==> config.mk <==
export PLATFORM = ihp-sg13g2
export DESIGN_NAME = mem_port_arbiter
export DESIGN_NICKNAME = d
export VERILOG_FILES = /design/src/rtl/mem_port_arbiter.sv
export SDC_FILE = /design/constraint.sdc
export NUM_CORES = 1
export LEC_CHECK = 0
export BUFFER_PORTS_ARGS = -buffer_cell sg13g2_buf_2
export CAP_MARGIN = 20
export CELL_PAD_IN_SITES_DETAIL_PLACEMENT = 1
export CELL_PAD_IN_SITES_GLOBAL_PLACEMENT = 2
export CORE_MARGIN = 24
export CORE_UTILIZATION = 14
export DETAILED_ROUTE_END_ITERATION = 7
export PLACE_DENSITY = 0.9
export RECOVER_POWER = 50
export SLEW_MARGIN = 15
export SYNTH_ARGS = -nofsm -noshare
export SYNTH_HDL_FRONTEND = slang
export SYNTH_SLANG_ARGS = --single-unit
==> constraint.sdc <==
create_clock -name clk -period 1.45 [get_ports clk]
set_input_delay 0.29 -clock clk [delete_from_list [all_inputs] [get_ports clk]]
set_output_delay 0.29 -clock clk [all_outputs]
set_load 0.05 [all_outputs]
==> src/rtl/mem_port_arbiter.sv <==
// Fixed-priority arbiter (debug > data > fetch) for a 1-cycle-latency RAM,
// with a fetch starvation guard and a registered per-port response.
module mem_port_arbiter #(
  parameter int DEPTH    = 1024,
  parameter int MAX_DRUN = 4
) (
  input  logic                     clk,
  input  logic                     n_rst,
  input  logic                     dbg_req,
  input  logic                     dbg_we,
  input  logic [31:0]              dbg_addr,
  input  logic [31:0]              dbg_wdata,
  input  logic                     d_req,
  input  logic                     d_we,
  input  logic [31:0]              d_addr,
  input  logic [31:0]              d_wdata,
  input  logic                     i_req,
  input  logic [31:0]              i_addr,
  output logic                     dbg_gnt,
  output logic                     d_gnt,
  output logic                     i_gnt,
  output logic                     dbg_rvalid,
  output logic                     d_rvalid,
  output logic                     i_rvalid,
  output logic [31:0]              rdata,
  output logic                     err,
  output logic                     mem_en,
  output logic                     mem_we,
  output logic [$clog2(DEPTH)-1:0] mem_addr,
  output logic [31:0]              mem_wdata,
  input  logic [31:0]              mem_rdata,
  output logic                     stall
);

  localparam int AW = $clog2(DEPTH);
  localparam logic [3:0] MAXR = 4'(MAX_DRUN);

  typedef enum logic [1:0] {
    OWN_NONE,
    OWN_DBG,
    OWN_D,
    OWN_I
  } own_t;

  own_t        win;
  own_t        own_q;
  logic [3:0]  drun_q;
  logic [3:0]  drun_d;
  logic        err_q;
  logic        rd_q;
  logic        bad;
  logic        w_we;
  logic [31:0] w_addr;
  logic [31:0] w_wdata;

  // Grants are forced low while reset is held.
  always_comb begin
    win = OWN_NONE;
    if (!n_rst)
      win = OWN_NONE;
    else if (dbg_req)
      win = OWN_DBG;
    else if (d_req && !(i_req && drun_q == MAXR))
      win = OWN_D;
    else if (i_req)
      win = OWN_I;
  end

  always_comb begin
    w_we    = 1'b0;
    w_addr  = '0;
    w_wdata = '0;
    unique case (win)
      OWN_DBG: begin
        w_we    = dbg_we;
        w_addr  = dbg_addr;
        w_wdata = dbg_wdata;
      end
      OWN_D: begin
        w_we    = d_we;
        w_addr  = d_addr;
        w_wdata = d_wdata;
      end
      OWN_I: w_addr = i_addr;
      default: ;
    endcase
  end

  // DEPTH is a power of two, so any upper address bit marks out-of-range.
  assign bad = (win != OWN_NONE) &&
               ((w_addr[1:0] != 2'b00) || (|w_addr[31:AW+2]));

  assign dbg_gnt   = (win == OWN_DBG);
  assign d_gnt     = (win == OWN_D);
  assign i_gnt     = (win == OWN_I);
  assign stall     = (d_req && !d_gnt) || (i_req && !i_gnt);
  assign mem_en    = (win != OWN_NONE) && !bad;
  assign mem_we    = mem_en && w_we;
  assign mem_addr  = mem_en ? w_addr[AW+1:2] : '0;
  assign mem_wdata = mem_en ? w_wdata : '0;

  always_comb begin
    drun_d = drun_q;
    if (!i_req || win == OWN_I)
      drun_d = '0;
    else if (win == OWN_D && drun_q != MAXR)
      drun_d = drun_q + 4'd1;
  end

  always_ff @(posedge clk or negedge n_rst) begin
    if (!n_rst) begin
      own_q  <= OWN_NONE;
      drun_q <= '0;
      err_q  <= 1'b0;
      rd_q   <= 1'b0;
    end else begin
      own_q  <= win;
      drun_q <= drun_d;
      err_q  <= bad;
      rd_q   <= mem_en && !w_we;
    end
  end

  assign dbg_rvalid = (own_q == OWN_DBG);
  assign d_rvalid   = (own_q == OWN_D);
  assign i_rvalid   = (own_q == OWN_I);
  assign err        = err_q;
  assign rdata      = rd_q ? mem_rdata : '0;

endmodule

==> results of run 1 <==
per-layer routing:
layer   vias to the layer above  share of wire
Metal1                     1684              -
Metal4                        0          0.015
Metal2                     1563           0.50
Metal3                       57           0.49
Metal5                        -              0
stage by stage:
stage	worst slack, ns	instances	power (mW)
floorplan	-0.1376	273	0.6197
global placement	-0.2738	598	0.9167
detailed placement	-0.3155	598	0.9342
CTS	-0.2265	614	1.234
global route	-0.3582	613	1.313
finish	-0.2521	613	1.258
synth_stat cells:
master	instances
sg13g2_nor4_1	15
sg13g2_inv_2	1
sg13g2_nand3_1	2
sg13g2_nor2b_2	1
sg13g2_a21oi_1	49
sg13g2_buf_2	6
sg13g2_o21ai_1	16
sg13g2_nand2_1	15
sg13g2_and2_1	35
sg13g2_nor2b_1	3
sg13g2_buf_8	7
sg13g2_buf_1	12
sg13g2_or2_1	2
sg13g2_nand4_1	4
sg13g2_buf_4	5
sg13g2_nand2_2	1
sg13g2_nor2_1	9
sg13g2_nor3_2	2
sg13g2_inv_1	14
sg13g2_a221oi_1	2
sg13g2_nand2b_1	3
sg13g2_and3_1	11
sg13g2_a21oi_2	2
sg13g2_a21o_1	2
sg13g2_dfrbpq_1	8
sg13g2_a21o_2	1
sg13g2_a22oi_1	45
power by group:
group / total (mW) / switching (mW) / internal, mW
Combinational: 0.732 / 0.358 / 0.374
Clock: 0.215 / 0.0620 / 0.152
Sequential: 0.311 / 0.00301 / 0.308
Total: 1.26 / 0.423 / 0.833
logic make-up after synthesis:
kind of cell	after synthesis	share of synthesized area
compound gates	117	0.3899
flops	8	0.1300
simple gates	103	0.3267
buf+inv	45	0.1534
how the worst max path moves through the flow:
stage | startpoint | to | slack, ns | cells past startpoint
final | d_addr[22] | mem_wdata[22] | -0.25 | 10
after global routing | d_addr[17] | mem_wdata[22] | -0.36 | 10
after CTS | d_addr[12] | mem_addr[4] | -0.23 | 9
after detailed placement | d_addr[22] | mem_wdata[7] | -0.32 | 9
after global placement | d_addr[22] | mem_addr[8] | -0.27 | 9
after floorplan | i_req | mem_addr[3] | -0.14 | 8
worst max-delay path: stages:
cell,delay [ns]
sg13g2_buf_2,0.06
sg13g2_nor4_2,0.15
sg13g2_nand4_1,0.14
sg13g2_o21ai_1,0.15
sg13g2_buf_1,0.11
sg13g2_nand2b_2,0.09
sg13g2_buf_8,0.12
sg13g2_buf_2,0.09
sg13g2_a21oi_2,0.10
sg13g2_buf_8,0.11
repair_timing:
action | 4_1_cts | 5_1_grt
setup buffers | 14 | 2
pin swaps | 34 | 14
cloned | 0 | 0
resized for setup | 108 | 18
setup endpoints to repair | 44 | 49
hold buffers | 0 | 0
flip-flops by register name, indices dropped and copies added (netlist names):
register and count:
rd_q 1, drun_q 4, err 1, own_q 2
layout make-up:
class	instances	area, sq um	area share
Timing Repair Buffer	367	4338	0.5933
Multi-Input combinational cell	220	2424	0.3315
Sequential cell	8	391.9	0.05360
Inverter	15	87.09	0.01191
Clock buffer	3	70.76	0.009677
==> results.tsv, run 1 <==
stage	metric	value	unit
worst_hold_path	Tightest Hold Check Type	primary input to flop	
worst_setup_path	type of the worst setup path	primary input to output pin	
outcome	violations in the final reports	negative setup slack	
grt	initial antenna violation count	0	
synthesis	distinct cell type count after synthesis	27	
synthesis	instance count of the mapped netlist	273	
die	overall die width	194.8	microns
sta	slew of the pin with the lowest slew margin	0.2436	ns
route	Detailed Route Iter0 Violations	207	
sta	hold violation total from the final report	0	
clocking	clock buffers created by TritonCTS	3	
sta	Relative slew margins	0.9029	
sta	Setup TNS	-9.992	ns
final_layout	cell area after layout	7312	sq um
grt	wire length of the first global-routing pass	30970	microns
sta	tightest hold margin	0.3550	ns
grt	Metal4 Resource Use GR	0	
route	1st-pass router iterations	4	
final_layout	net total in the final layout	814	
sta	unrepaired setup endpoints after global routing	yes	
die	Std-Cell Rows	38	
synthesis	flops & latches, synth	8	
synthesis	Net Count, Synth	472	
die	tapcell count	0	
sta	maximum achievable frequency	587.5	MHz
sta	setup skew after layout	0.0004804	ns
sta	Final period util	1.174	
synthesis	warnings from Yosys	1	
clocking	register clock-pin slew on the reported worst setup and hold paths	0.02	ns
power_and_ir_drop	worst voltage drop across the vdd grid	2.521	mV
route	Metal3 WL	10630	microns
synthesis	register area share after synthesis	0.1300	
grt	fraction of Metal2 tracks used by global routing	0.1741	
synthesis	cell area after synthesis	3017	sq um
worst_hold_path	end point of the most critical hold path	rd_q	
clocking	TritonCTS clock tree	built	
synthesis	synthesized area divided by synthesized cell count	11.05	sq um
worst_setup_path	largest fanout on the critical path	7	
clocking	Root Buffer	sg13g2_buf_8	
sta	setup slack after layout	-0.2521	ns
route	ANT nets after route	0	
worst_setup_path	arrival time at the worst endpoint	1.41	ns
clocking	number of H-tree branching levels	1	
worst_setup_path	Data required, critical path	1.16	ns
worst_setup_path	Reg2Reg Depth	8	
placement	buffers added on ports	282	
die	die area	37950	sq um
synthesis	cells taking the most area after synthesis	sg13g2_a22oi_1 16%, sg13g2_a21oi_1 15%, sg13g2_dfrbpq_1 13%	
clocking	clock sink total	8	
route	sum of routed wire segments on Metal2	10870	microns
synthesis	fraction of post-synthesis cell area in the top cell type by area	0.1619	
placement	hpwl dp	19270	microns
die	initial standard-cell utilization of the core	0.1435	
grt	via count of the first global-routing pass	3555	
final_layout	fraction of final layout cells sized beyond drive strength 1	0.5873	
route	# DRC	0	
grt	most heavily used metal layer in global routing	Metal2	
worst_setup_path	Reg-to-Reg End	rd_q	
worst_hold_path	count of cells along the worst hold path	2	
clocking	Max Buffers Root-to-Sink	2	
grt	pin count of the biggest net entering global routing	9	
final_layout	FILL cells	1631	
grt	GRT Util Overall	0.07358	
power_and_ir_drop	cell area power density	172.0	nW/um^2
flow_run	# Max-Cap Violations	0	
route	average wire per standard cell	35.61	microns
route	wire length after detailed routing	21830	microns
placement	weighted congestion at the end of routability-driven global placement	0.6589	
final_layout	Final Util	0.3477	
final_layout	most frequent cells in the layout	229 x sg13g2_buf_2, 71 x sg13g2_buf_8, 58 x sg13g2_buf_1	
die	die height	194.8	microns
worst_setup_path	setup slack, reg-to-reg	0.14	ns
final_layout	growth of design area from synthesis to finish	142.3	%
power_and_ir_drop	standby leakage power	869.8	nW
route	routed length on Metal4	334	microns
clocking	Worst-Skew Late Latency	0.12	ns
sta	Final min period	1.702	ns
grt	Metal3 Usage GRT	0.1251	
final_layout	final antenna diode count	0	
worst_setup_path	sort of element at the end of the critical path	output pin	
sta	count of final setup violators	45	
grt	global route overflow	0	
synthesis	Synth area leader	sg13g2_a22oi_1	
route	count of vias placed by the detailed router	3304	
die	# IOs	283	
worst_hold_path	source of the worst hold timing path	d_we	
worst_setup_path	worst r2r src	drun_q[1]	
sta	number of max-slew violations in the final report	0	
die	CORE AREA	21030	sq um
placement	Placed Instance Area	6236	sq um
outcome	result of the run	finished with violations	
sta	max-fanout violation count	0	
final_layout	leading cell type in the layout, fill and taps excluded	sg13g2_buf_2	
worst_setup_path	Setup crit start kind	primary input	
route	via-per-instance ratio	5.390	
No activity file was read; power rests on OpenSTA's default activity.
==> inputs of run 2 (changes only) <==
--- a/config.mk
+++ b/config.mk
@@ -14,7 +14,8 @@
 export DETAILED_ROUTE_END_ITERATION = 7
 export PLACE_DENSITY = 0.9
 export RECOVER_POWER = 50
-export SLEW_MARGIN = 15
+export SKIP_CTS_REPAIR_TIMING = 1
+export SLEW_MARGIN = 20
 export SYNTH_ARGS = -nofsm -noshare
 export SYNTH_HDL_FRONTEND = slang
 export SYNTH_SLANG_ARGS = --single-unit
==> run 2 against run 1 <==
  * The run still ends with negative setup slack unresolved
  * Design area shrank 2.3%
  * Sequential power is essentially flat
  * Critical endpoint is now mem_addr[2]
  * Total power shrank 1.1%
  * Final cell count shrank 1.5%
  * Clock power is essentially flat
  * Sequential share of layout area grew 0.13 points
  * Largest power group unchanged
  * Critical path type is now flop to output pin
  * Worst setup slack lost 0.025 ns
  * Register-to-register slack lost 0.05 ns
  * First-iteration DRC count shrank 7.7%
  * Wire length shrank 0.22%
==> results.tsv, run 2 (synthesized netlist as in run 1, its figures left out) <==
stage	metric	value	unit
clocking	number of H-tree branching levels	1	
sta	setup slack after layout	-0.2773	ns
worst_setup_path	Setup crit start kind	flop	
die	tapcell count	0	
worst_setup_path	crit-path cells	or2_1, o21ai_1, buf_1, a21o_1, a21oi_2, buf_1, buf_4, a22oi_1, buf_8	
grt	wire length of the first global-routing pass	29530	microns
final_layout	sequential standard cell area	391.9	sq um
sta	number of max-slew violations in the final report	0	
clocking	Worst-Skew Late Latency	0.12	ns
sta	setup skew after layout	0.0004414	ns
sta	slew of the pin with the lowest slew margin	0.2433	ns
power_and_ir_drop	cell area power density	174.2	nW/um^2
route	# DRC	0	
placement	weighted congestion at the end of routability-driven global placement	0.6589	
worst_setup_path	Top cell by count, worst path	sg13g2_buf_1	
die	# IOs	283	
clocking	Max Buffers Root-to-Sink	2	
worst_setup_path	sort of element at the end of the critical path	output pin	
final_layout	Reg with most FFs	drun_q	
final_layout	leading cell type in the layout, fill and taps excluded	sg13g2_buf_2	
grt	initial antenna violation count	0	
final_layout	Final Util	0.3396	
clocking	clock sink total	8	
grt	via count of the first global-routing pass	3478	
worst_setup_path	slowest cell delay on critical path	0.18	ns
placement	buffers added on ports	282	
outcome	result of the run	finished with violations	
sta	Final period util	1.191	
worst_setup_path	Slowest-stage cell, CP	sg13g2_o21ai_1	
power_and_ir_drop	standby leakage power	879.9	nW
worst_setup_path	worst r2r src	drun_q[1]	
die	Std-Cell Rows	38	
route	1st-pass router iterations	4	
placement	hpwl dp	19270	microns
sta	maximum achievable frequency	578.9	MHz
route	wire length after detailed routing	21780	microns
route	average wire per standard cell	36.07	microns
die	overall die width	194.8	microns
flow_run	# Max-Cap Violations	0	
die	die height	194.8	microns
sta	max-fanout violation count	0	
power_and_ir_drop	worst voltage drop across the vdd grid	2.517	mV
clocking	TritonCTS clock tree	built	
worst_hold_path	count of cells along the worst hold path	2	
final_layout	area of the multi-input gates	2408	sq um
sta	unrepaired setup endpoints after global routing	yes	
final_layout	FILL cells	1627	
outcome	violations in the final reports	negative setup slack	
final_layout	flip-flop count of the largest register after layout	4	
grt	GRT Util Overall	0.06997	
worst_setup_path	largest fanout on the critical path	7	
route	count of vias placed by the detailed router	3261	
die	initial standard-cell utilization of the core	0.1435	
final_layout	Top Registers	drun_q: 4 flops, own_q: 2 flops	
final_layout	growth of design area from synthesis to finish	136.7	%
grt	pin count of the biggest net entering global routing	9	
worst_hold_path	source of the worst hold timing path	d_we	
worst_setup_path	Reg2Reg Depth	8	
worst_setup_path	Reg-to-Reg End	rd_q	
die	CORE AREA	21030	sq um
worst_hold_path	end point of the most critical hold path	rd_q	
grt	global route overflow	0	
sta	tightest hold margin	0.3553	ns
die	die area	37950	sq um
sta	Final min period	1.727	ns
final_layout	fraction of final layout cells sized beyond drive strength 1	0.5844	
sta	hold violation total from the final report	0	
route	ANT nets after route	0	
clocking	Root Buffer	sg13g2_buf_8	
worst_setup_path	setup slack, reg-to-reg	0.09	ns
worst_setup_path	type of the worst setup path	flop to output pin	
final_layout	most frequent cells in the layout	231 x sg13g2_buf_2, 63 x sg13g2_buf_8, 54 x sg13g2_buf_1	
final_layout	net total in the final layout	805	
clocking	register clock-pin slew on the reported worst setup and hold paths	0.02	ns
clocking	clock buffers created by TritonCTS	3	
route	via-per-instance ratio	5.399	
final_layout	final antenna diode count	0	
sta	Relative slew margins	0.9030	
route	Detailed Route Iter0 Violations	191	
worst_hold_path	Tightest Hold Check Type	primary input to flop	
sta	count of final setup violators	45	
worst_setup_path	arrival time at the worst endpoint	1.44	ns
worst_setup_path	Data required, critical path	1.16	ns
run 2: cell count changes in the layout (fill, tap and decap cells not counted), sizes merged:
cell | before | now
buf | 370 | 361
run 2: worst max-delay path, delay by kind of cell, from the launching register on:
kind / cells / cell delay [ns]
buffers and inverters: 4 / 0.48
DFF: 1 / 0.17
and+or+nand+nor: 1 / 0.11
AOI/OAI and AO/OA: 4 / 0.56
run 2: power by group:
| group | switching, mW | internal (mW) | total [mW] |
|---|---|---|---|
| Sequential | 0.00297 | 0.308 | 0.311 |
| Combinational | 0.357 | 0.362 | 0.719 |
| Clock | 0.0617 | 0.152 | 0.214 |
run 2: area by class of cell:
type                       instances  area share
timing repair buffer             358      0.5859
multi-input combinational        220      0.3371
sequential                         8     0.05488
inverter                          15     0.01220
clock buffer                       3    0.009909
run 2: worst max path at each step:
stage / startpoint / slack (ns) / to / cells past startpoint
2_1_floorplan: i_req / -0.14 / mem_addr[3] / 8
3_3_place_gp: d_addr[22] / -0.27 / mem_addr[8] / 9
3_5_place_dp: d_addr[22] / -0.32 / mem_wdata[7] / 9
4_1_cts: d_addr[22] / -0.32 / mem_addr[4] / 9
5_1_grt: drun_q[3] / -0.37 / mem_addr[2] / 9
6_report: drun_q[1] / -0.28 / mem_addr[2] / 9
run 2: per-layer routing:
metal | part of all wire | track usage | wire length (microns)
Metal2 | 0.50 | 0.1595 | 10900
Metal3 | 0.49 | 0.1237 | 10590
Metal4 | 0.014 | 0 | 298
Metal5 | 0 | 0 | 0
run 2: metrics by stage:
step | setup TNS [ns] | cells | setup slack [ns] | instance area [sq um] | power (mW)
floorplan | -2.116 | 273 | -0.1376 | 3346 | 0.6197
global placement | -10.44 | 598 | -0.2738 | 6236 | 0.9167
detailed placement | -11.72 | 598 | -0.3155 | 6236 | 0.9342
CTS | -11.72 | 601 | -0.3184 | 6307 | 1.149
global route | -14.54 | 604 | -0.3718 | 7141 | 1.298
finish | -9.554 | 604 | -0.2773 | 7141 | 1.244
==> inputs of run 3 (changes only) <==
==> constraint.sdc (replaced) <==
create_clock -name clk -period 1.45 [get_ports clk]
set_input_delay 0.29 -clock clk [delete_from_list [all_inputs] [get_ports clk]]
set_output_delay 0.29 -clock clk [all_outputs]
set_load 0.02 [all_outputs]
==> run 3 against run 2 <==
  * The run still ends with negative setup slack unresolved
  * Core utilization down 3.6 points
  * Via count up 0.86%
  * Maximum frequency up 1.5%
  * Clock power down 2%
  * Sequential power about the same
  * Register-to-register slack better by 0.13 ns
  * Final cell count up 0.99%
  * Design area down 11%
  * Die area unchanged
  * Worst setup slack better by 0.026 ns
  * Total power down 14%
  * Critical path type is now primary input to output pin
  * Critical endpoint is now mem_wdata[15]
  * Largest cell class unchanged
==> results.tsv, run 3 (synthesized netlist as in run 1, its figures left out) <==
stage	metric	value	unit
grt	most heavily used metal layer in global routing	Metal2	
clocking	clock sink total	8	
power_and_ir_drop	worst voltage drop across the vdd grid	3.437	mV
final_layout	FILL cells	1692	
sta	max-fanout violation count	0	
route	count of vias placed by the detailed router	3289	
final_layout	Top Registers	drun_q: 4 flops, own_q: 2 flops	
route	average wire per standard cell	34.86	microns
clocking	register clock-pin slew on the reported worst setup and hold paths	0.02	ns
grt	pin count of the biggest net entering global routing	9	
power_and_ir_drop	cell area power density	167.7	nW/um^2
sta	setup slack after layout	-0.2511	ns
clocking	Root Buffer	sg13g2_buf_8	
final_layout	area of the multi-input gates	2304	sq um
sta	Final min period	1.701	ns
die	tapcell count	0	
power_and_ir_drop	standby leakage power	896.8	nW
grt	via count of the first global-routing pass	3461	
outcome	result of the run	finished with violations	
worst_setup_path	Data required, critical path	1.16	ns
worst_setup_path	arrival time at the worst endpoint	1.41	ns
placement	pre-CTS worst setup slack	-0.2955	ns
clocking	clock buffers created by TritonCTS	3	
final_layout	Reg with most FFs	drun_q	
final_layout	flip-flop count of the largest register after layout	4	
grt	global route overflow	0	
die	die height	194.8	microns
grt	GRT Util Overall	0.06909	
placement	Placed Instance Area	5969	sq um
route	Detailed Route Iter0 Violations	166	
final_layout	leading cell type in the layout, fill and taps excluded	sg13g2_buf_2	
route	routed length on Metal4	200	microns
final_layout	net total in the final layout	811	
placement	buffers added on ports	282	
worst_setup_path	setup slack, reg-to-reg	0.22	ns
worst_hold_path	end point of the most critical hold path	rd_q	
sta	tightest hold margin	0.3476	ns
final_layout	sequential standard cell area	391.9	sq um
die	die area	37950	sq um
sta	Relative slew margins	0.9099	
route	Metal3 WL	10250	microns
final_layout	fraction of final layout cells sized beyond drive strength 1	0.5377	
die	overall die width	194.8	microns
worst_hold_path	count of cells along the worst hold path	2	
placement	hpwl dp	19310	microns
sta	Final period util	1.173	
die	initial standard-cell utilization of the core	0.1435	
clocking	Worst-Skew Late Latency	0.12	ns
outcome	violations in the final reports	negative setup slack	
grt	wire length of the first global-routing pass	28980	microns
sta	maximum achievable frequency	587.9	MHz
route	1st-pass router iterations	4	
worst_hold_path	source of the worst hold timing path	d_we	
sta	unrepaired setup endpoints after global routing	yes	
final_layout	final antenna diode count	0	
final_layout	growth of design area from synthesis to finish	111.5	%
clocking	TritonCTS clock tree	built	
grt	fraction of Metal2 tracks used by global routing	0.1597	
final_layout	most frequent cells in the layout	267 x sg13g2_buf_2, 66 x sg13g2_buf_1, 45 x sg13g2_a22oi_1	
placement	number of placed instances, taps included	597	
route	via-per-instance ratio	5.392	
grt	Metal4 Resource Use GR	0	
final_layout	cell area after layout	6383	sq um
worst_setup_path	Setup crit start kind	primary input	
worst_setup_path	sort of element at the end of the critical path	output pin	
sta	setup skew after layout	0.001622	ns
sta	hold violation total from the final report	0	
route	sum of routed wire segments on Metal2	10810	microns
route	wire length after detailed routing	21260	microns
flow_run	# Max-Cap Violations	0	
clocking	Max Buffers Root-to-Sink	2	
grt	Metal3 Usage GRT	0.1204	
worst_setup_path	worst r2r src	drun_q[1]	
worst_setup_path	largest fanout on the critical path	7	
sta	number of max-slew violations in the final report	0	
worst_setup_path	type of the worst setup path	primary input to output pin	
final_layout	filler-free cell count of the finished design	610	
worst_hold_path	Tightest Hold Check Type	primary input to flop	
clocking	number of H-tree branching levels	1	
die	CORE AREA	21030	sq um
die	Std-Cell Rows	38	
route	# DRC	0	
sta	count of final setup violators	44	
worst_setup_path	Reg-to-Reg End	rd_q	
route	ANT nets after route	0	
grt	initial antenna violation count	0	
die	# IOs	283	
placement	weighted congestion at the end of routability-driven global placement	0.6442	
sta	slew of the pin with the lowest slew margin	0.2258	ns
worst_setup_path	Reg2Reg Depth	7	
run 3: changes by cell type in the layout (fill, tap and decap cells not counted), moves of 3 or more:
cell	before	now
sg13g2_a21oi_1	15	37
sg13g2_a21oi_2	36	14
sg13g2_buf_1	54	66
sg13g2_buf_16	3	0
sg13g2_buf_2	231	267
sg13g2_buf_8	63	23
run 3: metal layers:
| layer | up-vias | share of wire |
|---|---|---|
| Metal3 | 40 | 0.48 |
| Metal2 | 1565 | 0.51 |
| Metal1 | 1684 | - |
| Metal5 | - | 0 |
| Metal4 | 0 | 0.0094 |
run 3: worst max-delay path by stage:
| stage | to | startpoint |
|---|---|---|
| finish | mem_wdata[15] | d_addr[22] |
| CTS | mem_addr[3] | i_addr[13] |
| global placement | mem_wdata[7] | i_addr[14] |
| detailed placement | mem_addr[3] | i_addr[13] |
| global route | mem_wdata[15] | d_addr[27] |
| floorplan | mem_addr[3] | i_addr[13] |
run 3: per-stage QoR:
stage | util | power, mW | TNS [ns]
2_1_floorplan | - | 0.5119 | 0
3_3_place_gp | 0.2839 | 0.8072 | -9.391
3_5_place_dp | 0.2839 | 0.8248 | -11.31
4_1_cts | 0.2872 | 1.035 | -11.39
5_1_grt | 0.3035 | 1.124 | -13.43
6_report | 0.3035 | 1.071 | -8.711
run 3: layout make-up:
class                   instances  share of cell area
inverters                      15             0.01308
multi-input cells             220              0.3610
repair buffers                364              0.5534
flip-flops and latches          8             0.06140
clock buffers                   3             0.01109
run 3: power breakdown:
| group | switching, mW | internal (mW) |
|---|---|---|
| sequential | 0.00294 | 0.308 |
| clock | 0.0564 | 0.152 |
| combinational | 0.258 | 0.293 |
| total | 0.317 | 0.753 |
run 3: critical path, stage by stage:
cell and delay (ns):
sg13g2_buf_2 0.06, sg13g2_nor4_2 0.14, sg13g2_nand4_1 0.17, sg13g2_o21ai_1 0.16, sg13g2_nand2b_1 0.09, sg13g2_buf_4 0.10
sg13g2_buf_8 0.08, sg13g2_buf_4 0.10, sg13g2_a21oi_1 0.10, sg13g2_buf_2 0.13
